--- config.mk ---
export PLATFORM = ihp-sg13g2
export DESIGN_NAME = fp16_mult_arbiter
export DESIGN_NICKNAME = d
export VERILOG_FILES = /design/src/rtl/fp16_mult_arbiter.sv
export SDC_FILE = /design/constraint.sdc
export NUM_CORES = 1
export LEC_CHECK = 0
export BUFFER_PORTS_ARGS = -buffer_cell sg13g2_buf_1
export CAP_MARGIN = 15
export CORE_ASPECT_RATIO = 1.5
export CORE_UTILIZATION = 45
export DETAILED_ROUTE_END_ITERATION = 10
export GPL_TIMING_DRIVEN = 0
export PLACE_DENSITY = 0.78
export SYNTH_ARGS = -nofsm -noshare
export SYNTH_HDL_FRONTEND = slang
export SYNTH_SLANG_ARGS = --single-unit
--- constraint.sdc ---
create_clock -name clk -period 4.15 [get_ports clk]
set_input_delay 0.83 -clock clk [delete_from_list [all_inputs] [get_ports clk]]
set_output_delay 0.83 -clock clk [all_outputs]
set_load 0.02 [all_outputs]
--- src/rtl/fp16_mult_arbiter.sv ---
`default_nettype none
// +----------------------------------------------------------------------------+
// | Module  : fp16_mult_arbiter                                                |
// | Purpose : Round-robin sharing of one pipelined FP16 multiplier among       |
// |           NUM_REQ requesters, with tag-tracked result return.              |
// | Rev     : 1.0                                                              |
// +----------------------------------------------------------------------------+
module fp16_mult_arbiter #(
  parameter int NUM_REQ      = 4,
  parameter int MULT_LATENCY = 3,
  parameter int DWIDTH       = 16,
  parameter int IDW          = $clog2(NUM_REQ)
) (
  input  logic                      clk,
  input  logic                      rst,
  input  logic                      i_arb_en,
  input  logic [NUM_REQ-1:0]        i_req_valid,
  output logic [NUM_REQ-1:0]        o_req_ready,
  input  logic [NUM_REQ*DWIDTH-1:0] i_req_a,
  input  logic [NUM_REQ*DWIDTH-1:0] i_req_b,
  output logic                      o_mul_en,
  output logic [DWIDTH-1:0]         o_mul_a,
  output logic [DWIDTH-1:0]         o_mul_b,
  input  logic [DWIDTH-1:0]         i_mul_result,
  input  logic [4:0]                i_mul_flags,
  input  logic                      i_mul_valid,
  output logic [NUM_REQ-1:0]        o_rsp_valid,
  output logic [DWIDTH-1:0]         o_rsp_result,
  output logic [4:0]                o_rsp_flags,
  output logic [IDW-1:0]            o_rsp_id,
  output logic [IDW+2:0]            o_inflight,
  output logic                      o_sync_err
);

  logic [IDW-1:0]    r_rr_ptr;
  logic              r_mul_en;
  logic [DWIDTH-1:0] r_mul_a;
  logic [DWIDTH-1:0] r_mul_b;
  logic [MULT_LATENCY:0] r_tag_v;          // bit 0 = issue tag, top bit = tail
  logic [IDW-1:0]    r_tag_id [0:MULT_LATENCY];
  logic [IDW+2:0]    r_inflight;
  logic              r_sync_err;

  logic [NUM_REQ-1:0] w_grant;
  logic [IDW-1:0]     w_gid;
  logic               w_xfer;
  logic [IDW:0]       w_idx;
  logic               w_tail_v;
  logic [IDW-1:0]     w_tail_id;

  // Circular search starting at r_rr_ptr; the first valid requester wins.
  always_comb begin
    w_grant = '0;
    w_gid   = '0;
    w_xfer  = 1'b0;
    w_idx   = '0;
    for (int k = 0; k < NUM_REQ; k++) begin
      w_idx = {1'b0, r_rr_ptr} + (IDW+1)'(k);
      if (w_idx >= (IDW+1)'(NUM_REQ)) w_idx = w_idx - (IDW+1)'(NUM_REQ);
      if (!w_xfer && i_arb_en && !rst && i_req_valid[w_idx[IDW-1:0]]) begin
        w_grant[w_idx[IDW-1:0]] = 1'b1;
        w_gid                   = w_idx[IDW-1:0];
        w_xfer                  = 1'b1;
      end
    end
  end

  assign w_tail_v  = r_tag_v[MULT_LATENCY];
  assign w_tail_id = r_tag_id[MULT_LATENCY];

  always_ff @(posedge clk) begin
    if (rst) begin
      r_rr_ptr <= '0;
      r_mul_en <= 1'b0;
      r_mul_a  <= '0;
      r_mul_b  <= '0;
    end else begin
      r_mul_en <= w_xfer;
      if (w_xfer) begin
        r_mul_a  <= i_req_a[int'(w_gid)*DWIDTH +: DWIDTH];
        r_mul_b  <= i_req_b[int'(w_gid)*DWIDTH +: DWIDTH];
        r_rr_ptr <= (w_gid == IDW'(NUM_REQ-1)) ? '0 : w_gid + 1'b1;
      end
    end
  end

  // The multiplier never stalls, so the tag pipe shifts every cycle.
  always_ff @(posedge clk) begin
    if (rst) begin
      r_tag_v <= '0;
      for (int k = 0; k <= MULT_LATENCY; k++) r_tag_id[k] <= '0;
    end else begin
      r_tag_v     <= {r_tag_v[MULT_LATENCY-1:0], w_xfer};
      r_tag_id[0] <= w_gid;
      for (int k = 1; k <= MULT_LATENCY; k++) r_tag_id[k] <= r_tag_id[k-1];
    end
  end

  always_ff @(posedge clk) begin
    if (rst) begin
      r_inflight <= '0;
      r_sync_err <= 1'b0;
    end else begin
      case ({w_xfer, w_tail_v})
        2'b10:   r_inflight <= r_inflight + 1'b1;
        2'b01:   r_inflight <= r_inflight - 1'b1;
        default: r_inflight <= r_inflight;
      endcase
      if (i_mul_valid != w_tail_v) r_sync_err <= 1'b1;
    end
  end

  always_comb begin
    o_rsp_valid = '0;
    if (w_tail_v) o_rsp_valid[w_tail_id] = 1'b1;
  end

  assign o_req_ready  = w_grant;
  assign o_mul_en     = r_mul_en;
  assign o_mul_a      = r_mul_a;
  assign o_mul_b      = r_mul_b;
  assign o_rsp_result = i_mul_result;
  assign o_rsp_flags  = i_mul_flags;
  assign o_rsp_id     = w_tail_id;
  assign o_inflight   = r_inflight;
  assign o_sync_err   = r_sync_err;

endmodule
`default_nettype wire

# Word-level counts from Yosys, hierarchy flattened
# Memory sizes are Yosys's and may differ from the RTL's.
# Index checks and enable logic that the tools add are counted.
# W data, S select, Z words.
# op_classes
reduce_logical,21
magnitude_cmp,14
shift,2
muxes,44
add_sub_neg,10
bitwise_logic,7
eq_ne,4
# op_table
op,count
$shiftx A64 B7 Y16,2
$mux W2,13
$mux W4,5
$logic_and A1 B1 Y1,16
$mux W1,16
$lt A2 B3 Y1 const B,5
$or A4 B4 Y4,3
$demux W1 S2,5
$ge A2 B1 Y1 const B,5
$pmux W5 S2,1
$ge A3 B3 Y1 const B,3
$bmux W1 S2,4
$sub A2 B1 Y2 const B,4
$add A2 B2 Y3 const B,2
$add A5 B1 Y5 const B,1
$sub A5 B1 Y5 const B,1
$eq A2 B2 Y1 const B,2
$logic_not A1 Y1,4
$or A1 B1 Y1,4
$add A2 B1 Y3 const B,1
$ge A2 B3 Y1 const B,1
$add A2 B1 Y2 const B,1
$eq A2 B1 Y1 const B,1
$reduce_bool A2 Y1,1
$ne A1 B1 Y1,1
# totals
input_bits,157
ram_bits,8
memories,1
wordCells,110
ff_bits,45
out_inout_bits,70
# mem_list
name,words,width,read_ports,rd_ports_with_merged_regs,wr,line_no,rtl
r_tag_id,4,2,4,0,4,40,logic [IDW-1:0] r_tag_id [0:MULT_LATENCY];

# Depth between registers and ports, before layout
# Gate-level depths: netlist of the first run.
# logic_depth
ltp_word,23
depth_mapped,10
mapped_depth_nobuf,8

# Least setup slack after synthesis of the first run
# Ideal clock, no wire load.
# synth_timing
kind,input-to-output
startpoint,input port i_arb_en
endpoint,output port o_req_ready[3]
n_path_buf,4
path_stages,8
t_arrival_ns,1.644
required_time_ns,3.320
path_slack_ns,1.676
path_cell_list,nor2b_2 buf_8 nand4_1 a22oi_1 buf_4 buf_16 buf_16 and2_1
# synth_between
elab_chain_len,18
word_cells_on_any_way,24
classes_between,7 x mux; 3 x bitwise; 14 x reduce/logical
# synth_lines
element,line_no,rtl
start: declaration,16,"input logic i_arb_en,"
$logic_and A1 B1 Y1 (2 in a row),60,if (!w_xfer && i_arb_en && !rst && i_req_valid[w_idx[IDW-1:0]]) begin
$mux W1,60,
$logic_not A1 Y1,60,
$logic_and A1 B1 Y1 (3 in a row),60,
$mux W1,60,
$logic_not A1 Y1,60,
$logic_and A1 B1 Y1 (3 in a row),60,
$mux W1,60,
$logic_not A1 Y1,60,
$logic_and A1 B1 Y1 (3 in a row),60,
$mux W4 (*),60,
end: declaration,18,"output logic [NUM_REQ-1:0] o_req_ready,"
# Every way passes the cells marked *; elsewhere a longest branch is shown, timed or not.

# Worst setup path after layout of the first run
# layout_timing
startpoint,input port i_req_valid[3]
endpoint,output port o_req_ready[3]
# layout_between
elab_chain_len,19
word_cells_on_any_way,31
classes_between,15 x mux; 3 x bitwise; 13 x reduce/logical
# layout_lines
element,line_no,rtl
start: declaration,17,"input logic [NUM_REQ-1:0] i_req_valid,"
$bmux W1 S2,60,
$mux W1 (implied by the code),60,
$logic_and A1 B1 Y1,60,
$mux W1,60,
$logic_not A1 Y1,60,
$logic_and A1 B1 Y1 (3 in a row),60,
$mux W1,60,
$logic_not A1 Y1,60,
$logic_and A1 B1 Y1 (3 in a row),60,
$mux W1,60,
$logic_not A1 Y1,60,
$logic_and A1 B1 Y1 (3 in a row),60,
$mux W4 (*),60,
# Every way passes the cells marked *; elsewhere a longest branch is shown, timed or not. The select of a mux whose other input is x is not followed.

==> results of run 1 <==
==> metal layers <==
| layer | vias to the layer above | part of all wire | global-route usage |
|---|---|---|---|
| Metal5 | - | 0 | 0 |
| Metal4 | 0 | 0.061 | 0.00587 |
| Metal3 | 208 | 0.39 | 0.142 |
| Metal2 | 1855 | 0.55 | 0.294 |
| Metal1 | 2077 | - | - |
==> stage by stage <==
step | total power, uW | instances | cell area, sq um
floorplan | 900 | 477 | 7180
global placement | 979 | 680 | 8660
global route | 1330 | 728 | 9140
CTS | 1290 | 728 | 9140
detailed placement | 994 | 715 | 8910
finish | 1280 | 728 | 9140
==> logic make-up after synthesis <==
group / count (synthesis) / synth area share
XOR/XNOR: 7 / 0.0149
other: 1 / 0.00107
AND/OR/NAND/NOR: 136 / 0.204
buffers and inverters: 76 / 0.136
multiplexers: 32 / 0.0852
flip-flops: 52 / 0.374
AO/OA/AOI/OAI: 122 / 0.185
==> registers in the layout, summed over array words and instances (netlist names) <==
name and count:
r_rr_ptr 2, o_inflight 5, o_mul_a 16, o_sync_err 1, r_tag_v 4, r_tag_id 8
o_mul_b 16
==> worst max-delay path, cell delays in order <==
cell	delay, ns
buf_8	0.05
buf_1	0.16
nand2b_1	0.12
nand4_1	0.15
a22oi_1	0.13
buf_4	0.14
buf_16	0.08
buf_1	0.30
buf_16	0.16
buf_1	0.20
and2_1	0.13
buf_1	0.13
==> power by group through the flow <==
stage,Combinational (uW),Clock [uW],Sequential (uW)
floorplan,138,0,762
global placement,236,0,743
detailed placement,249,0,745
CTS,250,298,738
global route,272,317,741
finish,250,291,738
==> synthesized netlist by cell type <==
library cell and count:
buf_2 13, nor3_2 13, mux2_1 32, buf_4 5, nor3_1 57, nand3b_1 3, nor4_2 3, nor2b_1 11
nand2_1 5, inv_4 1, nand4_1 2, buf_16 4, a21o_1 32, buf_8 11, nand2b_2 2, a221oi_1 3
nand2b_1 10, xnor2_1 4, or2_1 1, xor2_1 3, inv_1 10, a21oi_2 2, buf_1 30, dfrbpq_1 52
tiehi 1, inv_2 2, a21oi_1 41, nand3_1 1, o21ai_1 40, or3_1 1, nor4_1 2, and2_1 4
and3_1 5, nor2b_2 2, nor2_1 14, a22oi_1 4
==> final timing paths <==
check	from	endpoint	slack (ns)	cells after the start
worst min register to register	r_tag_id[0][1]	r_tag_id[0][3]	0.26	1
worst min-delay path	r_tag_id[0][1]	r_tag_id[0][3]	0.26	1
worst max register to register	r_rr_ptr[1]	o_mul_a[10]	2.01	12
worst max-delay path	i_req_valid[3]	o_req_ready[3]	0.74	12
==> layout make-up <==
type | count | area (sq um)
Timing Repair Buffer | 238 | 1730
Fill cell | 808 | 5570
Clock buffer | 9 | 212
Clock inverter | 4 | 21.8
Sequential cell | 52 | 2550
Buffer | 63 | 849
Inverter | 13 | 79.8
Multi-Input combinational cell | 297 | 3330
Tie cell | 52 | 377
==> flow_metrics.py, run 1 <==
metrics = {
    "timing": {
        "post-route-period-util": 0.822,
        "hold_violations": 0,
        "final.min_clock_period_ns": 3.41,
        "setup-violations-final": 0,
        "slew_headroom": 0.855,
        "hold_slack_ns": 0.261,
        "tightestPinTransition_ns": 0.362,
        "maxSlewViolCount": 0,
        "rsz0062_at_grt": "false",
        "clock.fmax_mhz": 293,
        "finalClockSkew_ns": 0.00285,
        "tns_ns": 0,
        "setup_slack_ns": 0.738,
        "drv_fanout": 0,
    },
    "synthesis": {
        "syn_inst": 426,
        "yosysUniqueCellTypes": 36,
        "yosysWarnings": 1,
        "yosys.area.top_type": "dfrbpq_1",
        "syn_area_per_cell_sq_um": 16.0,
        "synth-seq-area-share": 0.374,
        "syn-cell-area_sq_um": 6810,
        "synth.area.top_cells": "dfrbpq_1 37%, mux2_1 8.5%, nor3_1 7.6%",
        "yosysTopAreaCellShare": 0.374,
        "yosys_register_bits": 52,
    },
    "power": {
        "ir_worst_vdd_mv": 1.55,
        "seq_power_share": 0.577,
        "leakage_uw": 0.399,
        "intPower_uw": 1000,
        "power_density_nw_per_um2": 140,
        "combPwrFrac": 0.196,
        "clock_power_share": 0.227,
        "switchingPower_uw": 277,
        "switching_share": 0.216,
    },
    "grt": {
        "antenna_found_initial": 0,
        "grt-ovfl-total": 0,
        "grt_pass1_vias": 4158,
        "grt_max_degree": 9,
        "track_usage": 0.106,
        "grt_pass1_wl_mm": 29.3,
    },
    "status": {
        "outcome": "complete, no violations",
    },
    "flow_run": {
        "drv_cap": 0,
    },
    "final_layout": {
        "syn_to_final_growth_pct": 34.2,
        "nNetsFinal": 883,
        "drive_gt1_frac": 0.0920,
        "layout_common_cells": "268 x buf_1, 57 x nor3_1, 52 x dfrbpq_1, 52 x tiehi, 41 x a21oi_1",
        "finalCoreUtilization": 0.621,
        "n_antenna_cell": 0,
        "final_common_cell": "buf_1",
    },
    "min_path": {
        "min_path_type": "flip-flop to flip-flop",
    },
    "worst_setup_path": {
        "worstPathRequired_ns": 3.32,
        "cp-end-kind": "output pin",
        "crit_path_max_fanout": 8,
        "arrival_ns": 2.58,
        "critPathKind": "input port to output pin",
        "crit_path_start_kind": "input port",
    },
    "routing": {
        "vias": 4140,
        "drc_errors": 0,
        "wirelength_mm": 19.9,
        "drtPass1Iterations": 5,
        "final_antenna_net_count": 0,
        "routedWlPerCell_um": 27.3,
        "wl_metal3_mm": 7.79,
        "wl_metal2_mm": 10.9,
        "first_iter_violations": 315,
        "dr_wl_metal4_mm": 1.21,
        "routed_via_density": 5.69,
    },
    "placed_design": {
        "io_buffers": 203,
        "gp_congestion": 0.578,
        "dp_hpwl_mm": 17.2,
        "place_ws_ns": 0.754,
    },
    "clocking": {
        "postCtsSetupBuffers": 0,
        "cts_hold_buf": 0,
        "cts_tree": "built",
        "clock_path_buffers": 2,
        "ctsResizeCount": 0,
        "numCtsBuffers": 9,
        "clock_latency_ns": 0.18,
        "cts_sinks": 52,
        "clkTransAtPathRegs_ns": 0.03,
        "cts_max_level": 3,
        "root_buffer": "buf_8",
    },
    "floorplanning": {
        "n_tap_cell": 0,
        "ioPinCount": 227,
        "rows": 39,
        "core_sq_um": 14700,
        "die_area_sq_um": 25200,
        "die_y_um": 186,
        "die_w_um": 135,
        "start_util": 0.463,
    },
}
Note: power is estimated with default switching activity, not from simulation.
==> inputs of run 2 (changes only) <==
ABC_AREA = 1   (was default)
clock period = 3.2 ns   (was 4.15 ns; I/O delays follow)
==> flow_metrics.py, run 2 <==
metrics = {
    "final_layout": {
        "nNetsFinal": 999,
        "syn_to_final_growth_pct": 33.5,
        "regArea_sq_um": 2550,
        "final_common_cell": "buf_1",
        "multiInputGateArea_sq_um": 3670,
        "drive_gt1_frac": 0.136,
        "finalCoreUtilization": 0.614,
        "layout_common_cells": "276 x buf_1, 143 x nor2_1, 71 x o21ai_1, 52 x dfrbpq_1, 52 x tiehi",
        "n_antenna_cell": 0,
        "finalInstanceArea_sq_um": 9490,
        "nFillCells": 873,
    },
    "placed_design": {
        "dp_hpwl_mm": 18.3,
        "place_area_sq_um": 9230,
        "io_buffers": 205,
        "place_ws_ns": -0.0141,
        "gp_congestion": 0.609,
    },
    "routing": {
        "drtPass1Iterations": 5,
        "vias": 4468,
        "wl_metal2_mm": 11.9,
        "wirelength_mm": 21.1,
        "first_iter_violations": 261,
        "routedWlPerCell_um": 25.0,
        "wl_metal3_mm": 7.98,
        "dr_wl_metal4_mm": 1.17,
        "drc_errors": 0,
        "routed_via_density": 5.29,
        "final_antenna_net_count": 0,
    },
    "synthesis": {
        "yosysTopAreaCellShare": 0.358,
        "syn-cell-area_sq_um": 7110,
        "yosys.area.top_type": "dfrbpq_1",
        "synth.area.top_cells": "dfrbpq_1 36%, nor2_1 15%, o21ai_1 9.1%",
        "yosys_register_bits": 52,
        "synth.most_common_cell": "nor2_1",
        "synth-seq-area-share": 0.358,
        "synthTopCellsByCount": "143 x nor2_1, 71 x o21ai_1, 52 x dfrbpq_1",
        "syn_area_per_cell_sq_um": 13.3,
        "yosysWarnings": 1,
        "syn_inst": 536,
        "yosysUniqueCellTypes": 28,
        "ys.flop_type": "dfrbpq_1",
    },
    "worst_setup_path": {
        "arrival_ns": 2.41,
        "timing.rr.end": "o_mul_a[8]",
        "crit_buf_inv": 11,
        "crit_chain": "buf_8 -> buf_1 -> xor2_1 -> nand2_1 -> nand2_2 -> inv_2 -> nand3_1 -> inv_2 -> nor2b_2 -> nand2_2 -> inv_2 -> nand2_2 -> nand2_2 -> inv_4 -> buf_16 -> buf_2 -> buf_8 -> buf_1 -> nor2_1 -> buf_1",
        "reg2reg_slack_ns": 0.66,
        "cp.depth": 20,
        "cpMaxStageDelayCell": "dfrbpq_1",
        "reg2reg_from": "r_rr_ptr[0]",
        "crit_top_cell": "nand2_2",
        "cp-end-kind": "output pin",
        "cp-startpoint": "r_rr_ptr[0]",
        "worstPathRequired_ns": 2.56,
        "path_delay_family": "buffers and inverters",
        "endpoint": "o_req_ready[3]",
        "cp_slowest_stage_delay_ns": 0.23,
        "rr_worst_depth": 21,
        "crit_path_max_fanout": 8,
        "critPathKind": "flip-flop to output pin",
        "crit_path_start_kind": "flip-flop",
    },
    "grt": {
        "metal3_usage": 0.142,
        "grt_use_metal2": 0.314,
        "antenna_found_initial": 0,
        "grt_max_degree": 9,
        "grt_pass1_wl_mm": 31.6,
        "globalRoutemetal4Util": 0.00731,
        "track_usage": 0.110,
        "grt_pass1_vias": 4377,
        "grt-ovfl-total": 0,
        "busiest_layer": "Metal2",
    },
    "floorplanning": {
        "core_sq_um": 15500,
        "die_area_sq_um": 26000,
        "die_w_um": 138,
        "die_y_um": 189,
        "ioPinCount": 227,
        "rows": 40,
        "start_util": 0.460,
        "n_tap_cell": 0,
    },
    "power": {
        "combPwrFrac": 0.563,
        "switching_share": 0.405,
        "ir_worst_vdd_mv": 3.68,
        "switchingPower_uw": 1560,
        "leakage_uw": 0.421,
        "intPower_uw": 2300,
        "power_density_nw_per_um2": 407,
        "clock_power_share": 0.098,
        "seq_power_share": 0.339,
    },
    "clocking": {
        "cts_sinks": 52,
        "cts_hold_buf": 0,
        "numCtsBuffers": 9,
        "clkTransAtPathRegs_ns": 0.03,
        "clock_latency_ns": 0.18,
        "root_buffer": "buf_8",
        "clock_path_buffers": 2,
        "cts_max_level": 3,
        "cts_tree": "built",
    },
    "timing": {
        "drv_fanout": 0,
        "post-route-period-util": 0.952,
        "hold_violations": 0,
        "final.min_clock_period_ns": 3.05,
        "slew_headroom": 0.892,
        "finalClockSkew_ns": 0.00235,
        "maxSlewViolCount": 0,
        "setup_slack_ns": 0.154,
        "tightestPinTransition_ns": 0.271,
        "setup-violations-final": 0,
        "clock.fmax_mhz": 328,
    },
    "flow_run": {
        "drv_cap": 0,
    },
    "min_path": {
        "min_path_type": "flip-flop to flip-flop",
    },
    "status": {
        "outcome": "complete, no violations",
    },
}
## run 2: changes by cell type after synthesis, moves of 22 or more
cell / before / now
mux2_1: 32 / 0
a21o_1: 32 / 1
nor2_1: 14 / 143
nand2_1: 5 / 27
nor2_2: 0 / 31
nor3_1: 57 / 18
o21ai_1: 40 / 71
## run 2: power groups by stage
stage | Combinational (uW) | Sequential (uW) | Clock (uW)
after global placement | 1980 | 1310 | 0
after CTS | 2180 | 1310 | 387
after floorplan | 1400 | 1420 | 0
after detailed placement | 2170 | 1320 | 0
final | 2180 | 1310 | 378
after global routing | 2380 | 1330 | 411
## run 2: logic make-up after synthesis
family,after synthesis,share of synthesized area
DFF,52,0.358
AOI/OAI and AO/OA,113,0.150
and+or+nand+nor,282,0.353
other,1,0.00102
xor gates and xnor gates,6,0.0122
buffers and inverters,82,0.126
## run 2: layer usage
layer / up-vias / part of all wire
Metal2: 1974 / 0.57
Metal3: 168 / 0.38
Metal1: 2326 / -
Metal5: - / 0
Metal4: 0 / 0.056
## run 2: final cells by class
class | count | area share
clock inverters | 4 | 0.00229
plain buffers | 60 | 0.0797
tie cells | 52 | 0.0398
multi-input cells | 401 | 0.386
inverters | 22 | 0.0143
flip-flops and latches | 52 | 0.268
clock buffers | 9 | 0.0224
repair buffers | 244 | 0.187
## run 2: metrics by stage
step                      instances  power [uW]  hold WS, ns  setup TNS (ns)
after CTS                       841        3870        0.257               0
final                           844        3860        0.257               0
after detailed placement        828        3490        0.249         -0.0141
after global routing            844        4120        0.260        -0.00683
after floorplan                 587        2830        0.246               0
after global placement          792        3290        0.247               0
## run 2: timing repair
action / 4_1_cts / 5_1_grt
setup endpoints to repair: 1 / 1
resized for setup: 1 / 2
setup buffers: 0 / 3
pin swaps: 0 / 1
## run 2: how the worst min path moves through the flow
| stage | from | to | depth (start not counted) | slack, ns |
|---|---|---|---|---|
| 6_report | r_tag_id[0][0] | r_tag_id[0][2] | 1 | 0.26 |
| 5_1_grt | r_tag_id[0][0] | r_tag_id[0][2] | 1 | 0.26 |
| 4_1_cts | r_tag_id[0][0] | r_tag_id[0][2] | 1 | 0.26 |
| 3_5_place_dp | r_tag_id[0][0] | r_tag_id[0][2] | 1 | 0.25 |
| 3_3_place_gp | r_tag_id[0][0] | r_tag_id[0][2] | 1 | 0.25 |
| 2_1_floorplan | r_tag_id[0][0] | r_tag_id[0][2] | 1 | 0.25 |
==> inputs of run 3 (changes only) <==
CORE_ASPECT_RATIO = 0.5   (was 1.5)
==> flow_metrics.py, run 3 (synthesis gave the netlist of run 2 again) <==
metrics = {
    "status": {
        "outcome": "complete, no violations",
    },
    "floorplanning": {
        "die_w_um": 213,
        "ioPinCount": 227,
        "rows": 23,
        "start_util": 0.462,
        "core_sq_um": 15400,
        "die_area_sq_um": 26400,
        "n_tap_cell": 0,
        "die_y_um": 124,
    },
    "timing": {
        "tns_ns": 0,
        "finalClockSkew_ns": 0.00348,
        "clock.fmax_mhz": 331,
        "drv_fanout": 0,
        "setup-violations-final": 0,
        "hold_violations": 0,
        "slew_headroom": 0.884,
        "post-route-period-util": 0.943,
        "final.min_clock_period_ns": 3.02,
        "maxSlewViolCount": 0,
        "setup_slack_ns": 0.181,
        "hold_slack_ns": 0.257,
        "tightestPinTransition_ns": 0.292,
    },
    "final_layout": {
        "layout.cells.non_filler": 843,
        "n_antenna_cell": 0,
        "nFillCells": 896,
        "drive_gt1_frac": 0.138,
        "nNetsFinal": 998,
        "multiInputGateArea_sq_um": 3670,
        "regArea_sq_um": 2550,
        "layout_common_cells": "274 x buf_1, 143 x nor2_1, 71 x o21ai_1, 52 x dfrbpq_1, 52 x tiehi",
        "final_common_cell": "buf_1",
        "finalInstanceArea_sq_um": 9490,
        "syn_to_final_growth_pct": 33.5,
    },
    "routing": {
        "vias": 4326,
        "routed_via_density": 5.13,
        "dr_wl_metal4_um": 893,
        "drc_errors": 0,
        "wirelength_mm": 20.2,
        "wl_metal3_mm": 7.89,
        "wl_metal2_mm": 11.4,
        "first_iter_violations": 255,
        "drtPass1Iterations": 5,
        "topRoutingLayerUsed": "Metal4",
        "final_antenna_net_count": 0,
        "routedWlPerCell_um": 23.9,
    },
    "clocking": {
        "clkTransAtPathRegs_ns": 0.03,
        "clock_latency_ns": 0.18,
        "cts_sinks": 52,
        "cts_max_level": 3,
        "numCtsBuffers": 9,
        "cts_hold_buf": 0,
        "clock_path_buffers": 2,
        "cts_tree": "built",
        "root_buffer": "buf_8",
    },
    "grt": {
        "track_usage": 0.0991,
        "grt_max_degree": 9,
        "grt-ovfl-total": 0,
        "grt_pass1_vias": 4242,
        "antenna_found_initial": 0,
        "grt_pass1_wl_mm": 29.7,
    },
    "placed_design": {
        "post-place-cells": 828,
        "dp_hpwl_mm": 17.3,
        "place_area_sq_um": 9230,
        "gp_congestion": 0.566,
        "place_ws_ns": -0.0268,
        "io_buffers": 205,
    },
    "worst_setup_path": {
        "arrival_ns": 2.38,
        "crit_path_max_fanout": 8,
        "crit_path_start_kind": "input port",
        "cp_slowest_stage_delay_ns": 0.17,
        "cpMaxStageDelayCell": "buf_2",
        "critPathKind": "input port to output pin",
        "worstPathRequired_ns": 2.56,
        "crit_chain": "buf_1 -> inv_1 -> nand2_1 -> nor2_2 -> nand3_1 -> buf_4 -> inv_2 -> nor2b_2 -> nand2_2 -> inv_2 -> nand2_2 -> nand2_2 -> inv_4 -> buf_16 -> buf_2 -> buf_8 -> buf_1 -> nor2_1 -> buf_1",
        "cp-end-kind": "output pin",
    },
    "power": {
        "seq_power_share": 0.340,
        "ir_worst_vdd_mv": 5.71,
        "intPower_uw": 2300,
        "clock_power_share": 0.099,
        "switching_share": 0.400,
        "switchingPower_uw": 1530,
        "leakage_uw": 0.411,
        "combPwrFrac": 0.561,
        "power_density_nw_per_um2": 404,
    },
    "flow_run": {
        "drv_cap": 0,
    },
    "min_path": {
        "min_path_type": "flip-flop to flip-flop",
    },
}
## run 3: changes by cell type in the layout (fill, tap and decap cells not counted), sizes merged
cell and delta:
buf -1
## run 3: worst paths after layout
kind	to	cells past startpoint	slack, ns	from
min	r_tag_id[0][2]	1	0.26	r_tag_id[0][0]
max	o_req_ready[3]	19	0.18	rst
max reg2reg	o_mul_a[12]	22	0.69	r_rr_ptr[0]
min reg2reg	r_tag_id[0][2]	1	0.26	r_tag_id[0][0]
## run 3: per-layer routing
layer   up-vias  track usage
Metal3      141        0.142
Metal2     1860        0.267
Metal5        -            0
Metal4        0      0.00118
Metal1     2325            -
## run 3: power by group through the flow
stage	Sequential (uW)	Clock (uW)	Combinational, uW
after global routing	1320	415	2360
after global placement	1300	0	1990
after detailed placement	1310	0	2140
after CTS	1300	388	2150
final	1300	378	2150
after floorplan	1420	0	1400
## run 3: worst max-delay path, delay by kind of cell
kind | cells | cell delay (ns)
buffers and inverters | 11 | 1.05
and+or+nand+nor | 8 | 0.66
## run 3: cell type report
type | instances | share of cell area
plain buffers | 60 | 0.0797
multi-input cells | 401 | 0.386
inverters | 22 | 0.0143
clock inverters | 4 | 0.00229
repair buffers | 243 | 0.187
clock buffers | 9 | 0.0224
tie cells | 52 | 0.0398
flip-flops and latches | 52 | 0.268
## run 3: metrics by stage
stage	power [uW]	util
3_3_place_gp	3300	0.583
6_report	3830	0.616
3_5_place_dp	3450	0.600
4_1_cts	3840	0.615
5_1_grt	4100	0.616
2_1_floorplan	2830	-
## run 3: timing repair
| item | 4_1_cts | 5_1_grt |
|---|---|---|
| resized for setup | 1 | 2 |
| setup endpoints to repair | 1 | 1 |
| pin swaps | 0 | 1 |
| setup buffers | 0 | 2 |
